<file path="config.mk">
export PLATFORM = asap7
export DESIGN_NAME = pipeline_control_flat
export DESIGN_NICKNAME = d
export VERILOG_FILES = /design/src/rtl/pipeline_control_if.sv /design/src/rtl/pipeline_control.sv /design/src/flat_wrapper.sv
export SDC_FILE = /design/constraint.sdc
export NUM_CORES = 1
export LEC_CHECK = 0
export ABC_AREA = 1
export BUFFER_PORTS_ARGS = -buffer_cell BUFx2_ASAP7_75t_R
export CORE_MARGIN = 3
export CORE_UTILIZATION = 45
export CORNER = BC
export CTS_BUF_LIST = BUFx4_ASAP7_75t_R BUFx8_ASAP7_75t_R BUFx16f_ASAP7_75t_R
export CTS_CLUSTER_SIZE = 30
export DETAILED_ROUTE_END_ITERATION = 7
export PLACE_DENSITY = 0.7
export SETUP_SLACK_MARGIN = 5.0
export SLEW_MARGIN = 20
export SYNTH_ARGS = -nofsm -noshare
export SYNTH_HDL_FRONTEND = slang
export SYNTH_SLANG_ARGS = --single-unit
</file>
<file path="constraint.sdc">
# times in ps, capacitances in fF
create_clock -name CLK -period 675 [get_ports CLK]
set_input_delay 135 -clock CLK [delete_from_list [all_inputs] [get_ports CLK]]
set_output_delay 135 -clock CLK [all_outputs]
set_load 0.5 [all_outputs]
</file>
<file path="src/rtl/pipeline_control_if.sv">
// Hazard-controller bundle: latch status from the pipeline in, latch/PC/memory controls out.
// The slave side is the controller; the master side is the pipeline or a testbench.
interface pipeline_control_if #(
   parameter int unsigned CNT_W = 16
);
   logic             ihit;
   logic             dhit;
   logic             exmem_dREN;
   logic             exmem_dWEN;
   logic             exmem_halt;
   logic [1:0]       exmem_PCsrc;
   logic             exmem_ZeroFlag;
   logic             idex_dREN;
   logic [4:0]       idex_wsel;
   logic [4:0]       ifid_rs;
   logic [4:0]       ifid_rt;

   logic             dREN;
   logic             dWEN;
   logic             pc_en;
   logic             pc_redirect;
   logic             ifid_en;
   logic             ifid_flush;
   logic             idex_en;
   logic             idex_flush;
   logic             exmem_en;
   logic             exmem_flush;
   logic             memwb_en;
   logic             memwb_flush;
   logic             halt;
   logic [CNT_W-1:0] stall_cnt;
   logic [CNT_W-1:0] redirect_cnt;

   modport master (
      output ihit, dhit, exmem_dREN, exmem_dWEN, exmem_halt, exmem_PCsrc,
             exmem_ZeroFlag, idex_dREN, idex_wsel, ifid_rs, ifid_rt,
      input  dREN, dWEN, pc_en, pc_redirect, ifid_en, ifid_flush, idex_en,
             idex_flush, exmem_en, exmem_flush, memwb_en, memwb_flush, halt,
             stall_cnt, redirect_cnt
   );

   modport slave (
      input  ihit, dhit, exmem_dREN, exmem_dWEN, exmem_halt, exmem_PCsrc,
             exmem_ZeroFlag, idex_dREN, idex_wsel, ifid_rs, ifid_rt,
      output dREN, dWEN, pc_en, pc_redirect, ifid_en, ifid_flush, idex_en,
             idex_flush, exmem_en, exmem_flush, memwb_en, memwb_flush, halt,
             stall_cnt, redirect_cnt
   );
endinterface

</file>
<file path="src/rtl/pipeline_control.sv">
// Five-stage pipeline hazard/sequencing controller: data stalls, redirects,
// load-use interlock, fetch-miss bubbles, sticky halt and saturating perf counters.
module pipeline_control #(
   parameter int unsigned CNT_W = 16
) (
   input logic               CLK,
   input logic               RST,
   pipeline_control_if.slave bus
);

   typedef enum logic [1:0] {RUN, DWAIT, HALTED} state_t;

   state_t           state, state_next;
   logic [CNT_W-1:0] stall_cnt_q, redirect_cnt_q;

   logic halted, memreq, data_stall, taken, load_use;
   logic pc_en, pc_redirect;
   logic ifid_en, ifid_flush, idex_en, idex_flush;
   logic exmem_en, exmem_flush, memwb_en, memwb_flush;

   assign halted     = (state == HALTED);
   assign memreq     = bus.exmem_dREN | bus.exmem_dWEN;
   assign data_stall = memreq & ~bus.dhit & ~halted;
   assign taken      = (bus.exmem_PCsrc == 2'b01 && bus.exmem_ZeroFlag) ||
                       (bus.exmem_PCsrc == 2'b10) || (bus.exmem_PCsrc == 2'b11);
   assign load_use   = bus.idex_dREN && (bus.idex_wsel != 5'd0) &&
                       ((bus.idex_wsel == bus.ifid_rs) || (bus.idex_wsel == bus.ifid_rt));

   always_comb begin
      state_next  = state;
      pc_en       = 1'b1;
      pc_redirect = 1'b0;
      ifid_en     = 1'b1;
      ifid_flush  = 1'b0;
      idex_en     = 1'b1;
      idex_flush  = 1'b0;
      exmem_en    = 1'b1;
      exmem_flush = 1'b0;
      memwb_en    = 1'b1;
      memwb_flush = 1'b0;

      if (halted || data_stall) begin
         pc_en    = 1'b0;
         ifid_en  = 1'b0;
         idex_en  = 1'b0;
         exmem_en = 1'b0;
         memwb_en = 1'b0;
         if (data_stall) state_next = DWAIT;
      end else begin
         state_next = RUN;
         // Halt outranks a coincident redirect: retire through MEM/WB only, then freeze.
         if (bus.exmem_halt) begin
            pc_en      = 1'b0;
            ifid_en    = 1'b0;
            idex_en    = 1'b0;
            exmem_en   = 1'b0;
            state_next = HALTED;
         end else if (taken) begin
            pc_redirect = 1'b1;
            ifid_flush  = 1'b1;
            idex_flush  = 1'b1;
            exmem_flush = 1'b1;
         end else if (load_use) begin
            pc_en      = 1'b0;
            ifid_en    = 1'b0;
            idex_flush = 1'b1;
         end else if (!bus.ihit) begin
            pc_en      = 1'b0;
            ifid_flush = 1'b1;
         end
      end
   end

   always_ff @(posedge CLK or posedge RST) begin
      if (RST) begin
         state          <= RUN;
         stall_cnt_q    <= '0;
         redirect_cnt_q <= '0;
      end else begin
         state <= state_next;
         if (!halted && !pc_en && stall_cnt_q != '1)
            stall_cnt_q <= stall_cnt_q + CNT_W'(1);
         if (pc_redirect && redirect_cnt_q != '1)
            redirect_cnt_q <= redirect_cnt_q + CNT_W'(1);
      end
   end

   assign bus.dREN         = bus.exmem_dREN & ~halted;
   assign bus.dWEN         = bus.exmem_dWEN & ~halted;
   assign bus.pc_en        = pc_en;
   assign bus.pc_redirect  = pc_redirect;
   assign bus.ifid_en      = ifid_en;
   assign bus.ifid_flush   = ifid_flush;
   assign bus.idex_en      = idex_en;
   assign bus.idex_flush   = idex_flush;
   assign bus.exmem_en     = exmem_en;
   assign bus.exmem_flush  = exmem_flush;
   assign bus.memwb_en     = memwb_en;
   assign bus.memwb_flush  = memwb_flush;
   assign bus.halt         = halted;
   assign bus.stall_cnt    = stall_cnt_q;
   assign bus.redirect_cnt = redirect_cnt_q;

endmodule

</file>
<file path="src/flat_wrapper.sv">
// flat-port wrapper written by rule: the top's interface ports become plain ports
module pipeline_control_flat 
#(
   parameter int unsigned CNT_W = 16
)
  (CLK, RST, bus_ihit, bus_dhit, bus_exmem_dREN, bus_exmem_dWEN, bus_exmem_halt, bus_exmem_PCsrc, bus_exmem_ZeroFlag, bus_idex_dREN, bus_idex_wsel, bus_ifid_rs, bus_ifid_rt, bus_dREN, bus_dWEN, bus_pc_en, bus_pc_redirect, bus_ifid_en, bus_ifid_flush, bus_idex_en, bus_idex_flush, bus_exmem_en, bus_exmem_flush, bus_memwb_en, bus_memwb_flush, bus_halt, bus_stall_cnt, bus_redirect_cnt);
  pipeline_control_if #(.CNT_W(CNT_W)) bus_i ();
  input logic CLK;
  input logic RST;
  input wire logic [$bits(bus_i.ihit)-1:0] bus_ihit;
  input wire logic [$bits(bus_i.dhit)-1:0] bus_dhit;
  input wire logic [$bits(bus_i.exmem_dREN)-1:0] bus_exmem_dREN;
  input wire logic [$bits(bus_i.exmem_dWEN)-1:0] bus_exmem_dWEN;
  input wire logic [$bits(bus_i.exmem_halt)-1:0] bus_exmem_halt;
  input wire logic [$bits(bus_i.exmem_PCsrc)-1:0] bus_exmem_PCsrc;
  input wire logic [$bits(bus_i.exmem_ZeroFlag)-1:0] bus_exmem_ZeroFlag;
  input wire logic [$bits(bus_i.idex_dREN)-1:0] bus_idex_dREN;
  input wire logic [$bits(bus_i.idex_wsel)-1:0] bus_idex_wsel;
  input wire logic [$bits(bus_i.ifid_rs)-1:0] bus_ifid_rs;
  input wire logic [$bits(bus_i.ifid_rt)-1:0] bus_ifid_rt;
  output wire logic [$bits(bus_i.dREN)-1:0] bus_dREN;
  output wire logic [$bits(bus_i.dWEN)-1:0] bus_dWEN;
  output wire logic [$bits(bus_i.pc_en)-1:0] bus_pc_en;
  output wire logic [$bits(bus_i.pc_redirect)-1:0] bus_pc_redirect;
  output wire logic [$bits(bus_i.ifid_en)-1:0] bus_ifid_en;
  output wire logic [$bits(bus_i.ifid_flush)-1:0] bus_ifid_flush;
  output wire logic [$bits(bus_i.idex_en)-1:0] bus_idex_en;
  output wire logic [$bits(bus_i.idex_flush)-1:0] bus_idex_flush;
  output wire logic [$bits(bus_i.exmem_en)-1:0] bus_exmem_en;
  output wire logic [$bits(bus_i.exmem_flush)-1:0] bus_exmem_flush;
  output wire logic [$bits(bus_i.memwb_en)-1:0] bus_memwb_en;
  output wire logic [$bits(bus_i.memwb_flush)-1:0] bus_memwb_flush;
  output wire logic [$bits(bus_i.halt)-1:0] bus_halt;
  output wire logic [$bits(bus_i.stall_cnt)-1:0] bus_stall_cnt;
  output wire logic [$bits(bus_i.redirect_cnt)-1:0] bus_redirect_cnt;
  assign bus_i.ihit = bus_ihit;
  assign bus_i.dhit = bus_dhit;
  assign bus_i.exmem_dREN = bus_exmem_dREN;
  assign bus_i.exmem_dWEN = bus_exmem_dWEN;
  assign bus_i.exmem_halt = bus_exmem_halt;
  assign bus_i.exmem_PCsrc = bus_exmem_PCsrc;
  assign bus_i.exmem_ZeroFlag = bus_exmem_ZeroFlag;
  assign bus_i.idex_dREN = bus_idex_dREN;
  assign bus_i.idex_wsel = bus_idex_wsel;
  assign bus_i.ifid_rs = bus_ifid_rs;
  assign bus_i.ifid_rt = bus_ifid_rt;
  assign bus_dREN = bus_i.dREN;
  assign bus_dWEN = bus_i.dWEN;
  assign bus_pc_en = bus_i.pc_en;
  assign bus_pc_redirect = bus_i.pc_redirect;
  assign bus_ifid_en = bus_i.ifid_en;
  assign bus_ifid_flush = bus_i.ifid_flush;
  assign bus_idex_en = bus_i.idex_en;
  assign bus_idex_flush = bus_i.idex_flush;
  assign bus_exmem_en = bus_i.exmem_en;
  assign bus_exmem_flush = bus_i.exmem_flush;
  assign bus_memwb_en = bus_i.memwb_en;
  assign bus_memwb_flush = bus_i.memwb_flush;
  assign bus_halt = bus_i.halt;
  assign bus_stall_cnt = bus_i.stall_cnt;
  assign bus_redirect_cnt = bus_i.redirect_cnt;
  pipeline_control #(.CNT_W(CNT_W)) u_core (.CLK(CLK), .RST(RST), .bus(bus_i));
endmodule
</file>
* Word-level counts from Yosys, hierarchy flattened
Cells that the tools add are included.
** Word-level totals
- Output and inout bits :: 45
- Word-level logic and storage cells :: 61
- Input bits :: 26
- Register bits after elaboration :: 34
** Cells by class
- Bitwise logic cells :: 7
- Eq/ne operators :: 9
- Reduce and logical (&&, ||, !) cells :: 13
- $add $sub $neg :: 2
- Muxes and demuxes :: 27
** Operators with widths (count)
- adder 16 x 1 -> 16 bit, second input constant :: 2
- != test 16 bit, second input constant :: 2
- 2-to-1 mux 1 bit :: 24
- == test 5 bit :: 2
- == test 2 bit, second input constant :: 3
- logical AND 1 bit :: 6
- 2-to-1 mux 2 bit :: 3
- nonzero test 5 bit :: 1
- bitwise AND 1 bit :: 4
- logical OR 1 bit :: 4
- == test 2 x 1 -> 1 bit, second input constant :: 1
- logical NOT 1 bit :: 2
- != test 2 x 1 -> 1 bit, second input constant :: 1
- NOT 1 bit :: 2
- bitwise OR 1 bit :: 1

* Logic depth before layout (Yosys ltp)
Gate-level depths: netlist (run 1).
- Word-level depth :: 10
- Gate-level depth with buffers :: 12
- Depth with buffers taken out :: 9

* Worst setup path before layout (run 1)
Ideal clock, no wire load.
- Path kind :: input port to output port
- Start :: in bus_dhit
- End :: out bus_pc_en
- Buffers on the path :: 2
- Data required time :: 540.0 ps
- Stages :: 8
- Slack :: 308.2 ps
- Arrival :: 231.8 ps
- Cell sequence :: INVx1 > OAI21x1 > AND3x1 > BUFx6f > AND2x4 > BUFx12f > AOI21x1 > INVx1
** Between the ends
- Cells in the longest elaborated chain, start to end :: 5
** Ends and longest elaborated chain
- from (decl) :: RTL line flat_wrapper.sv:11 : input wire logic [$bits(bus_i.dhit)-1:0] bus_dhit;
- NOT 1 bit :: RTL line pipeline_control.sv:23 : assign data_stall = memreq & ~bus.dhit & ~halted;
- bitwise AND 1 bit (2 in series) :: RTL line pipeline_control.sv:23
- logical OR 1 bit :: RTL line pipeline_control.sv:42 : if (halted || data_stall) begin
- 2-to-1 mux 1 bit :: RTL line pipeline_control.sv:42
- to (decl) :: RTL line flat_wrapper.sv:23 : output wire logic [$bits(bus_i.pc_en)-1:0] bus_pc_en;
Every way passes these cells.

* Worst setup path after layout (run 1)
Ends and elaborated chain as after synthesis.

==> flow_summary.yaml, run 1 <==
run_status:
  status: "finished clean"
cts:
  cts_max_level: 2
  insertion_delay_ps: 41
  cts_tree: "built"
  clk_pin_slew_worst_paths_ps: 16
  numClockSinks: 34
  postCtsResizedCells: 0
  post-cts-setup-buffers: 0
  cts_hold_buffers: 0
  clockBufferDepth: 2
  numCtsBuffers: 5
  cts-root-buf: "BUFx4"
power:
  clockPowerShare_pct: 21.8
  p_total_uw: 246
  ir_drop_mv: 1.41
  combPwrFrac_pct: 45.6
  power.density_mw_per_mm2: 5320
  internal_power_uw: 148
  switching_share_pct: 39.8
  leakagePower_uw: 0.0252
  p_sw_uw: 97.8
  seq_power_share_pct: 32.6
layout:
  final_cell_mix: "BUFx2 (69), NAND2x1 (61), INVx1 (45)"
  synthToLayoutAreaGrowth_pct: 20.4
  final_common_cell: "BUFx2"
  num_antenna_cells: 0
  drive_above_1_share_pct: 35.2
  nFillCells: 495
  nNetsFinal: 414
sta:
  worstMarginPinSlew_ps: 212
  max_slew_margin_pct: 33.6
  hold_viol_final: 0
  tns_ps: 0
  drv_slew: 0
  fin_skew_ps: 2.43
  layout_min_cycle_time_ps: 403
  timing.fmax_mhz: 2480
  finalSetupViolCount: 0
  holdWs_ps: 46.7
  rsz0062_at_grt: "false"
  final.period_utilization_pct: 59.6
detailed_routing:
  firstDrtPassIters: 4
  vias_per_cell: 5.46
  antenna_left: 0
  routed_wl_um: 801
  wl_per_cell_um: 1.76
  drc: 0
  drt_iter0_markers: 59
  vias: 2486
floorplan:
  dieHeight_um: 15.2
  die-area_um2: 232
  coreArea_um2: 81.8
  die_w_um: 15.2
  start_util_pct: 47.0
  boundaryPins: 71
  rows: 33
synth:
  synth_area_um2: 38.4
  synth_cell_types: 30
  yosys_warnings: 1
  synth-simple-area-share_pct: 29.9
  syn-instance-count: 289
  synth_xor_area_share_pct: 15.0
  synth_seq_area_share_pct: 33.6
  synthAdderAreaFrac_pct: 0
  yosys-top-cells-area: "DFFASRHQNx1 (34%), NAND2x1 (14%), XOR2x2 (14%), NOR2x1 (5.2%), INVx1 (5.1%)"
  syn_avg_cell_area_um2: 0.133
  synth.ff_latch_count: 34
  synth_top_area_cell: "DFFASRHQNx1"
  synth_comb_area_leader: "simple AND/OR/NAND/NOR gates"
  synth_compound_area_share_pct: 11.4
  yosys.area.top_type_share_pct: 33.6
place:
  dp_hpwl_um: 683
  port_buffers: 69
  gp_congestion: 0.531
setup_path:
  crit_type: "primary input to output port"
  crit_required_ps: 540
  crit_path_start_kind: "primary input"
  cp-end-kind: "output port"
  cp_data_arrival_time_ps: 268
  worst-path-max-fanout: 11
  reg2reg_depth: 8
  rr_endpoint: "u_core.bus.redirect_cnt[0]"
  r2r-start: "u_core.bus.redirect_cnt[0]"
  r2r_slack_ps: 398
grt:
  grt_max_degree: 35
  grt_overflow_total: 0
  grt_pass1_wl_um: 1270
  grt_pass1_vias: 2543
  globalRouteTotalUtil_pct: 4.32
run:
  drv_cap: 0
hold_path:
  hold_end: "u_core.bus.stall_cnt[15]"
  hp-class: "flip-flop to flip-flop"
  hold_path.startpoint: "u_core.bus.stall_cnt[15]"
  holdPathStages: 2
worst max-delay path by stage:
| stage | start | cells after the start | to |
|---|---|---|---|
| floorplan | bus_dhit | 8 | bus_pc_en |
| global route | bus_dhit | 8 | bus_pc_en |
| detailed placement | bus_dhit | 8 | bus_pc_en |
| global placement | bus_dhit | 8 | bus_pc_en |
| finish | bus_dhit | 8 | bus_pc_en |
| CTS | bus_dhit | 8 | bus_pc_en |
area by class of cell:
cell class	count	area, µm²	area share, %
clock buffer	7	0.787	1.70
clock inverter	1	0.0583	0.126
inverter	52	2.39	5.17
multi-input combinational	191	21.6	46.8
sequential	34	12.9	27.9
tap	66	1.92	4.16
tie	35	1.53	3.31
timing repair buffer	69	5.03	10.9
worst max-delay path: stages:
cell	delay [ps]
BUFx2	11
INVx1	7
OAI21x1	13
AND3x1	32
AND2x4	30
AOI21x1	15
INVx1	7
BUFx2	14
through the flow:
stage	utilization, %	area, µm²	setup WS (ps)	std cells
floorplan	-	39.8	308	322
global placement	55.5	45.4	275	447
detailed placement	55.5	45.4	271	447
CTS	56.5	46.2	271	455
global route	56.5	46.2	265	455
finish	56.5	46.2	272	455
state kept, by name, indices dropped and copies added (netlist names):
signal / cells
u_core.bus.stall_cnt: 16
u_core.state: 2
u_core.bus.redirect_cnt: 16
metal layers:
layer  vias to the layer above  routed length (µm)  GRT usage [%]  part of all wire, %
M1                        1024                   -              -                    -
M2                        1286                 248           7.44                   31
M3                         117                 376           8.45                   47
M4                          59                  83           2.62                   10
M5                           0                  91           2.75                   11
M6                           0                   0              0                    0
M7                           -                   0              0                    0
cell families (layout without fill, tap and decap cells):
group	count (synthesis)	after routing
buffers and inverters	62	129
AOI/OAI and AO/OA	38	38
xor gates and xnor gates	36	36
DFF	34	34
other	2	35
and+or+nand+nor	117	117
power by group through the flow:
stage	Clock [µW]	Combinational (µW)	Sequential [µW]
detailed placement	0	114	81.7
global placement	0	113	81.7
global route	57.0	119	81.0
floorplan	0	95.7	80.6
finish	53.6	112	80.3
CTS	54.9	115	80.3
synth_stat cells:
library cell,n
BUFx2,3
NAND2x1,61
TIEHIx1,1
AO21x1,6
XOR2x2,33
DFFASRHQNx1,34
OR4x1,2
TIELOx1,1
OAI21x1,16
NOR3x1,3
AND2x4,1
AOI21x1,14
OR2x2,1
BUFx12f,2
NAND3x2,1
BUFx6f,4
AND2x2,8
XNOR2x2,3
NOR3x2,1
NAND3x1,5
INVx3,1
AO31x2,1
INVx1,45
BUFx3,1
AND3x1,8
OA21x2,1
NAND2x2,1
INVx2,6
NOR2x1,23
NOR2x2,2
Note: power is estimated with default switching activity, not from simulation.
==> run 2, diff against run 1 <==
ABC_AREA = 0   (was 1)
PLACE_DENSITY = 0.72   (was 0.7)
clock period = 411 ps   (was 675 ps; I/O delays follow)
==> run 2 against run 1 <==
Largest cell class unchanged. Total power grew 110%. Synthesized cell count decreased by 31%. Setup slack lost 170 ps. Final cell count is 21% lower. Clock power is 41% higher. Via count decreased by 17%. Clock-buffer cell count decreased by 2. First-iteration DRC count increased by 49%. Clock skew grew 1.4 ps. Routed wire length is 14% lower. Critical path type unchanged.
==> flow_summary.yaml, run 2 <==
cts:
  cts_hold_buffers: 0
  cts_max_level: 2
  cts-root-buf: "BUFx4"
  insertion_delay_ps: 42
  clockBufferDepth: 2
  post-cts-setup-buffers: 0
  numClockSinks: 34
  postCtsResizedCells: 0
  cts_tree: "built"
  clk_pin_slew_worst_paths_ps: 15
  numCtsBuffers: 5
hold_path:
  hp-class: "flip-flop to flip-flop"
  hold_path.startpoint: "u_core.bus.stall_cnt[15]"
  holdPathStages: 1
  hold_end: "u_core.bus.stall_cnt[15]"
setup_path:
  reg2reg_depth: 7
  cp-end-kind: "output port"
  crit_required_ps: 329
  worst-path-max-fanout: 10
  crit_type: "primary input to output port"
  cp_top_family: "simple AND/OR/NAND/NOR gates"
  crit_path_start_kind: "primary input"
  r2r_slack_ps: 150
  worst_path_max_delay_cell: "NAND2x2"
  max_stage_delay_ps: 41
  cp_data_arrival_time_ps: 231
  r2r-start: "u_core.state[1]"
  rr_endpoint: "u_core.bus.stall_cnt[3]"
  path_buf_inv: 3
  worstPathCellList: "BUFx2 > OR2x2 > AOI221x1 > NAND2x2 > INVx5 > AO21x1 > BUFx2"
  cp_common_cell: "BUFx2"
place:
  port_buffers: 69
  dp_hpwl_um: 597
  gp_congestion: 0.538
detailed_routing:
  antenna_left: 0
  drt_iter0_markers: 88
  vias: 2056
  wl_per_cell_um: 1.92
  firstDrtPassIters: 2
  drc: 0
  routed_wl_um: 691
  wl_m3_um: 295
  wl_m4_um: 161
  wl_m2_um: 196
  vias_per_cell: 5.73
grt:
  grt_pass1_wl_um: 1080
  grt_pass1_vias: 2095
  globalRouteTotalUtil_pct: 4.38
  grt_max_degree: 35
  grt_overflow_total: 0
synth:
  yosys.area.top_type_share_pct: 44.3
  synth_area_um2: 29.1
  syn-instance-count: 198
  syn_avg_cell_area_um2: 0.147
  synth_top_flop_cell: "DFFASRHQNx1"
  synth_top_area_cell: "DFFASRHQNx1"
  async_flop_share_pct: 100
  synth_seq_area_share_pct: 44.3
  synth.ff_latch_count: 34
  synth_cell_types: 26
  synthTopCellsByCount: "INVx1 (37), DFFASRHQNx1 (34), OR4x1 (14), AND2x2 (13), XNOR2x2 (13)"
  yosys_warnings: 1
  yosysMostFrequentCell: "INVx1"
  yosys-top-cells-area: "DFFASRHQNx1 (44%), XNOR2x2 (7.2%), INVx1 (5.6%), XOR2x2 (5.5%), XNOR2x1 (5.4%)"
floorplan:
  rows: 28
  coreArea_um2: 60.4
  die-area_um2: 197
  start_util_pct: 48.1
  boundaryPins: 71
  die_w_um: 14.0
  dieHeight_um: 14.0
run:
  drv_cap: 0
power:
  leakagePower_uw: 0.0203
  p_total_uw: 510
  ir_drop_mv: 2.53
  power.density_mw_per_mm2: 13600
layout:
  nNetsFinal: 328
  nFillCells: 358
  multi_input_area_um2: 13.8
  synthToLayoutAreaGrowth_pct: 28.8
  final_cell_mix: "BUFx2 (69), INVx1 (37), DFFASRHQNx1 (34), TIEHIx1 (34), OR4x1 (14)"
  final_util_pct: 62.0
  seq_area_um2: 12.9
  num_antenna_cells: 0
  final_common_cell: "BUFx2"
  drive_above_1_share_pct: 42.2
run_status:
  status: "finished clean"
sta:
  fin_skew_ps: 3.80
  timing.fmax_mhz: 3190
  hold_viol_final: 0
  layout_min_cycle_time_ps: 313
  max_slew_margin_pct: 31.8
  drv_slew: 0
  rsz0062_at_grt: "false"
  tns_ps: 0
  final.period_utilization_pct: 76.2
  worstMarginPinSlew_ps: 218
  finalSetupViolCount: 0
## run 2: changes by cell type after synthesis, moves of 10 or more
cell	change
XNOR2x2	+10
AOI21x1	-13
XOR2x2	-23
NOR2x1	-19
NAND2x1	-58
OR4x1	+12
OR3x1	+12
## run 2: worst max-delay path by stage
stage	startpoint	to	depth (start not counted)
global route	bus_exmem_dREN	bus_pc_en	7
CTS	bus_exmem_dREN	bus_idex_flush	7
detailed placement	bus_exmem_dREN	u_core.bus.stall_cnt[3]	8
finish	bus_exmem_dREN	bus_idex_flush	7
global placement	bus_exmem_dREN	u_core.bus.stall_cnt[3]	8
floorplan	bus_exmem_dREN	u_core.bus.stall_cnt[2]	8
## run 2: final cells by class
cell class,instances,share of cell area [%]
multi-input combinational,117,36.9
sequential,34,34.4
timing repair buffer,69,13.4
inverter,40,4.91
tap,56,4.36
tie,35,4.09
clock buffer,5,1.36
clock inverter,3,0.506
## run 2: kinds of logic (layout without fill, tap and decap cells)
| logic type | Yosys count | after routing | share of synthesized area (%) |
|---|---|---|---|
| simple gates | 67 | 67 | 22.6 |
| xor+xnor | 32 | 32 | 18.1 |
| buf+inv | 45 | 117 | 7.82 |
| other cells | 2 | 35 | 0.301 |
| flops | 34 | 34 | 44.3 |
| compound gates | 18 | 18 | 6.82 |
## run 2: routing by layer
layer  part of all wire [%]  up-vias  global-route usage, %
M7                        0        -                      0
M6                        0        0                      0
M5                      5.5        0                   1.74
M4                       23       35                   5.25
M3                       43      133                   7.69
M2                       28     1093                   7.17
M1                        -      795                      -
## run 2: through the flow
| stage | cell area, µm² | cells | setup slack [ps] | hold slack [ps] |
|---|---|---|---|---|
| after floorplan | 30.5 | 231 | 134 | 39.3 |
| after global placement | 36.7 | 351 | 101 | 41.2 |
| after detailed placement | 36.7 | 351 | 96.1 | 41.2 |
| after CTS | 37.4 | 359 | 98.0 | 41.5 |
| after global routing | 37.4 | 359 | 91.1 | 43.9 |
| final | 37.4 | 359 | 97.7 | 41.2 |
## run 2: power breakdown
part	total [µW]	internal, µW	switching [µW]
clock	75.7	32.0	43.7
combinational	219	123	95.8
sequential	216	176	39.8
## run 2: worst register-to-register path, stage by stage (launching register included)
cell and delay, ps:
DFFASRHQNx1 44, INVx2 10, AOI221x1 38, NAND2x2 42
INVx5 12, OR3x2 42, OR5x1 40, XNOR2x2 22
==> run 3, diff against run 2 <==
ABC_AREA = 1   (was 0)
PLACE_DENSITY = 0.7   (was 0.72)
clock period = 300 ps   (was 411 ps; I/O delays follow)
==> run 3 against run 2 <==
Register-to-register slack got worse by 120 ps. Non-clock buffer count grew 5. Total power rose by 10%. Setup slack got worse by 73 ps. Clock skew is 1.3 ps lower. Core utilization fell by 4.8 points. Critical endpoint is now bus_pc_en. Largest power group unchanged.
==> flow_summary.yaml, run 3 (same netlist as run 1, synthesis figures left out) <==
detailed_routing:
  vias_per_cell: 5.53
  firstDrtPassIters: 4
  drt_iter0_markers: 37
  drc: 0
  vias: 2544
  wl_per_cell_um: 1.76
  antenna_left: 0
  routed_wl_um: 808
power:
  combPwrFrac_pct: 46.7
  seq_power_share_pct: 32.0
  power.density_mw_per_mm2: 12100
  switching_share_pct: 39.4
  p_total_uw: 564
  internal_power_uw: 341
  p_sw_uw: 222
  clockPowerShare_pct: 21.3
  leakagePower_uw: 0.0257
  ir_drop_mv: 3.88
layout:
  num_antenna_cells: 0
  final_cell_mix: "BUFx2 (69), NAND2x1 (61), INVx1 (45)"
  final_util_pct: 57.1
  final_common_cell: "BUFx2"
  drive_above_1_share_pct: 36.0
  nFillCells: 483
  nNetsFinal: 419
  synthToLayoutAreaGrowth_pct: 21.7
sta:
  drv_slew: 0
  layout_min_cycle_time_ps: 275
  timing.fmax_mhz: 3630
  fin_skew_ps: 2.47
  tns_ps: 0
  hold_viol_final: 0
  holdWs_ps: 32.1
  max_slew_margin_pct: 67.3
  finalSetupViolCount: 0
  worstMarginPinSlew_ps: 105
  rsz0062_at_grt: "false"
  final.period_utilization_pct: 91.8
setup_path:
  worstPathCellList: "INVx1 > OR2x2 > AND3x1 > INVx3 > AOI21x1 > AOI21x1 > INVx1 > BUFx2"
  cp_data_arrival_time_ps: 215
  crit_required_ps: 240
  crit_start: "u_core.state[0]"
  r2r-start: "u_core.bus.redirect_cnt[0]"
  path_buf_inv: 4
  crit_path_start_kind: "flip-flop"
  max_stage_delay_ps: 41
  worst-path-max-fanout: 7
  cp.depth: 8
  cp_top_family: "simple AND/OR/NAND/NOR gates"
  reg2reg_depth: 10
  cp-endpoint: "bus_pc_en"
  crit_type: "flip-flop to output port"
  cp-end-kind: "output port"
  worst_path_max_delay_cell: "AND3x1"
  rr_endpoint: "u_core.bus.redirect_cnt[7]"
  r2r_slack_ps: 35
floorplan:
  boundaryPins: 71
  die-area_um2: 232
  dieHeight_um: 15.2
  rows: 33
  die_w_um: 15.2
  coreArea_um2: 81.8
  start_util_pct: 47.0
cts:
  postCtsResizedCells: 0
  numCtsBuffers: 5
  insertion_delay_ps: 41
  cts_tree: "built"
  cts_max_level: 2
  post-cts-setup-buffers: 0
  numClockSinks: 34
  clk_pin_slew_worst_paths_ps: 16
  cts-root-buf: "BUFx4"
  clockBufferDepth: 2
  cts_hold_buffers: 0
grt:
  grt_max_degree: 19
  grt_overflow_total: 0
  grt_pass1_wl_um: 1260
  grt_pass1_vias: 2566
  globalRouteTotalUtil_pct: 4.28
place:
  gp_congestion: 0.527
  dp_hpwl_um: 708
  port_buffers: 69
hold_path:
  hp-class: "primary input to flip-flop"
run:
  drv_cap: 0
run_status:
  status: "finished clean"
-- run 3: changes by cell type in the layout (fill, tap and decap cells not counted), sizes merged, moves of 8 or more --
| cell | before | now |
|---|---|---|
| NAND2 | 4 | 62 |
| XOR2 | 10 | 33 |
| NOR2 | 4 | 25 |
| XNOR2 | 22 | 3 |
| OR3 | 16 | 0 |
| AOI21 | 1 | 14 |
| OR4 | 14 | 2 |
| INV | 43 | 53 |
| AND3 | 0 | 8 |
| OR5 | 8 | 0 |
-- run 3: worst min-delay path by stage --
stage                                to  slack (ps)                     start  cells after the start
5_1_grt                 u_core.state[1]          30            bus_exmem_halt                      2
4_1_cts                 u_core.state[1]          31            bus_exmem_halt                      2
3_3_place_gp   u_core.bus.stall_cnt[15]          46  u_core.bus.stall_cnt[15]                      2
6_report                u_core.state[1]          32            bus_exmem_halt                      2
2_1_floorplan  u_core.bus.stall_cnt[15]          44  u_core.bus.stall_cnt[15]                      2
3_5_place_dp   u_core.bus.stall_cnt[15]          46  u_core.bus.stall_cnt[15]                      2
-- run 3: layout make-up --
type | count | area (µm²) | share of cell area (%)
Multi-Input combinational cell | 191 | 21.6 | 46.3
Tap cell | 66 | 1.92 | 4.12
Inverter | 52 | 2.39 | 5.12
Timing Repair Buffer | 74 | 5.53 | 11.8
Clock inverter | 1 | 0.0583 | 0.125
Clock buffer | 7 | 0.787 | 1.68
Sequential cell | 34 | 12.9 | 27.6
Tie cell | 35 | 1.53 | 3.28
-- run 3: worst reg2reg max path: cells and delay by family, from the launching register on --
family	cells	stage delay, ps
AND/OR/NAND/NOR	7	123
flip-flops	1	57
AO/OA/AOI/OAI	2	46
buffers and inverters	1	35
-- run 3: through the flow --
step	setup slack, ps	std cells	area, µm²
floorplan	66.2	322	39.8
global placement	42.4	452	45.9
detailed placement	36.7	452	45.9
CTS	23.3	460	46.7
global route	14.7	460	46.7
finish	24.7	460	46.7
-- run 3: power by group through the flow --
| stage | combinational (µW) | clock, µW | sequential [µW] |
|---|---|---|---|
| floorplan | 215 | 0 | 181 |
| global placement | 266 | 0 | 183 |
| detailed placement | 269 | 0 | 184 |
| CTS | 269 | 123 | 181 |
| global route | 279 | 127 | 182 |
| finish | 263 | 120 | 181 |
-- run 3: layer usage --
| layer | vias up | routed length (µm) | share of wire, % | track usage, % |
|---|---|---|---|---|
| M1 | 1034 | - | - | - |
| M2 | 1335 | 252 | 31 | 7.22 |
| M3 | 115 | 381 | 47 | 8.49 |
| M4 | 60 | 83 | 10 | 2.59 |
| M5 | 0 | 91 | 11 | 2.80 |
| M6 | 0 | 0 | 0 | 0 |
| M7 | - | 0 | 0 | 0 |
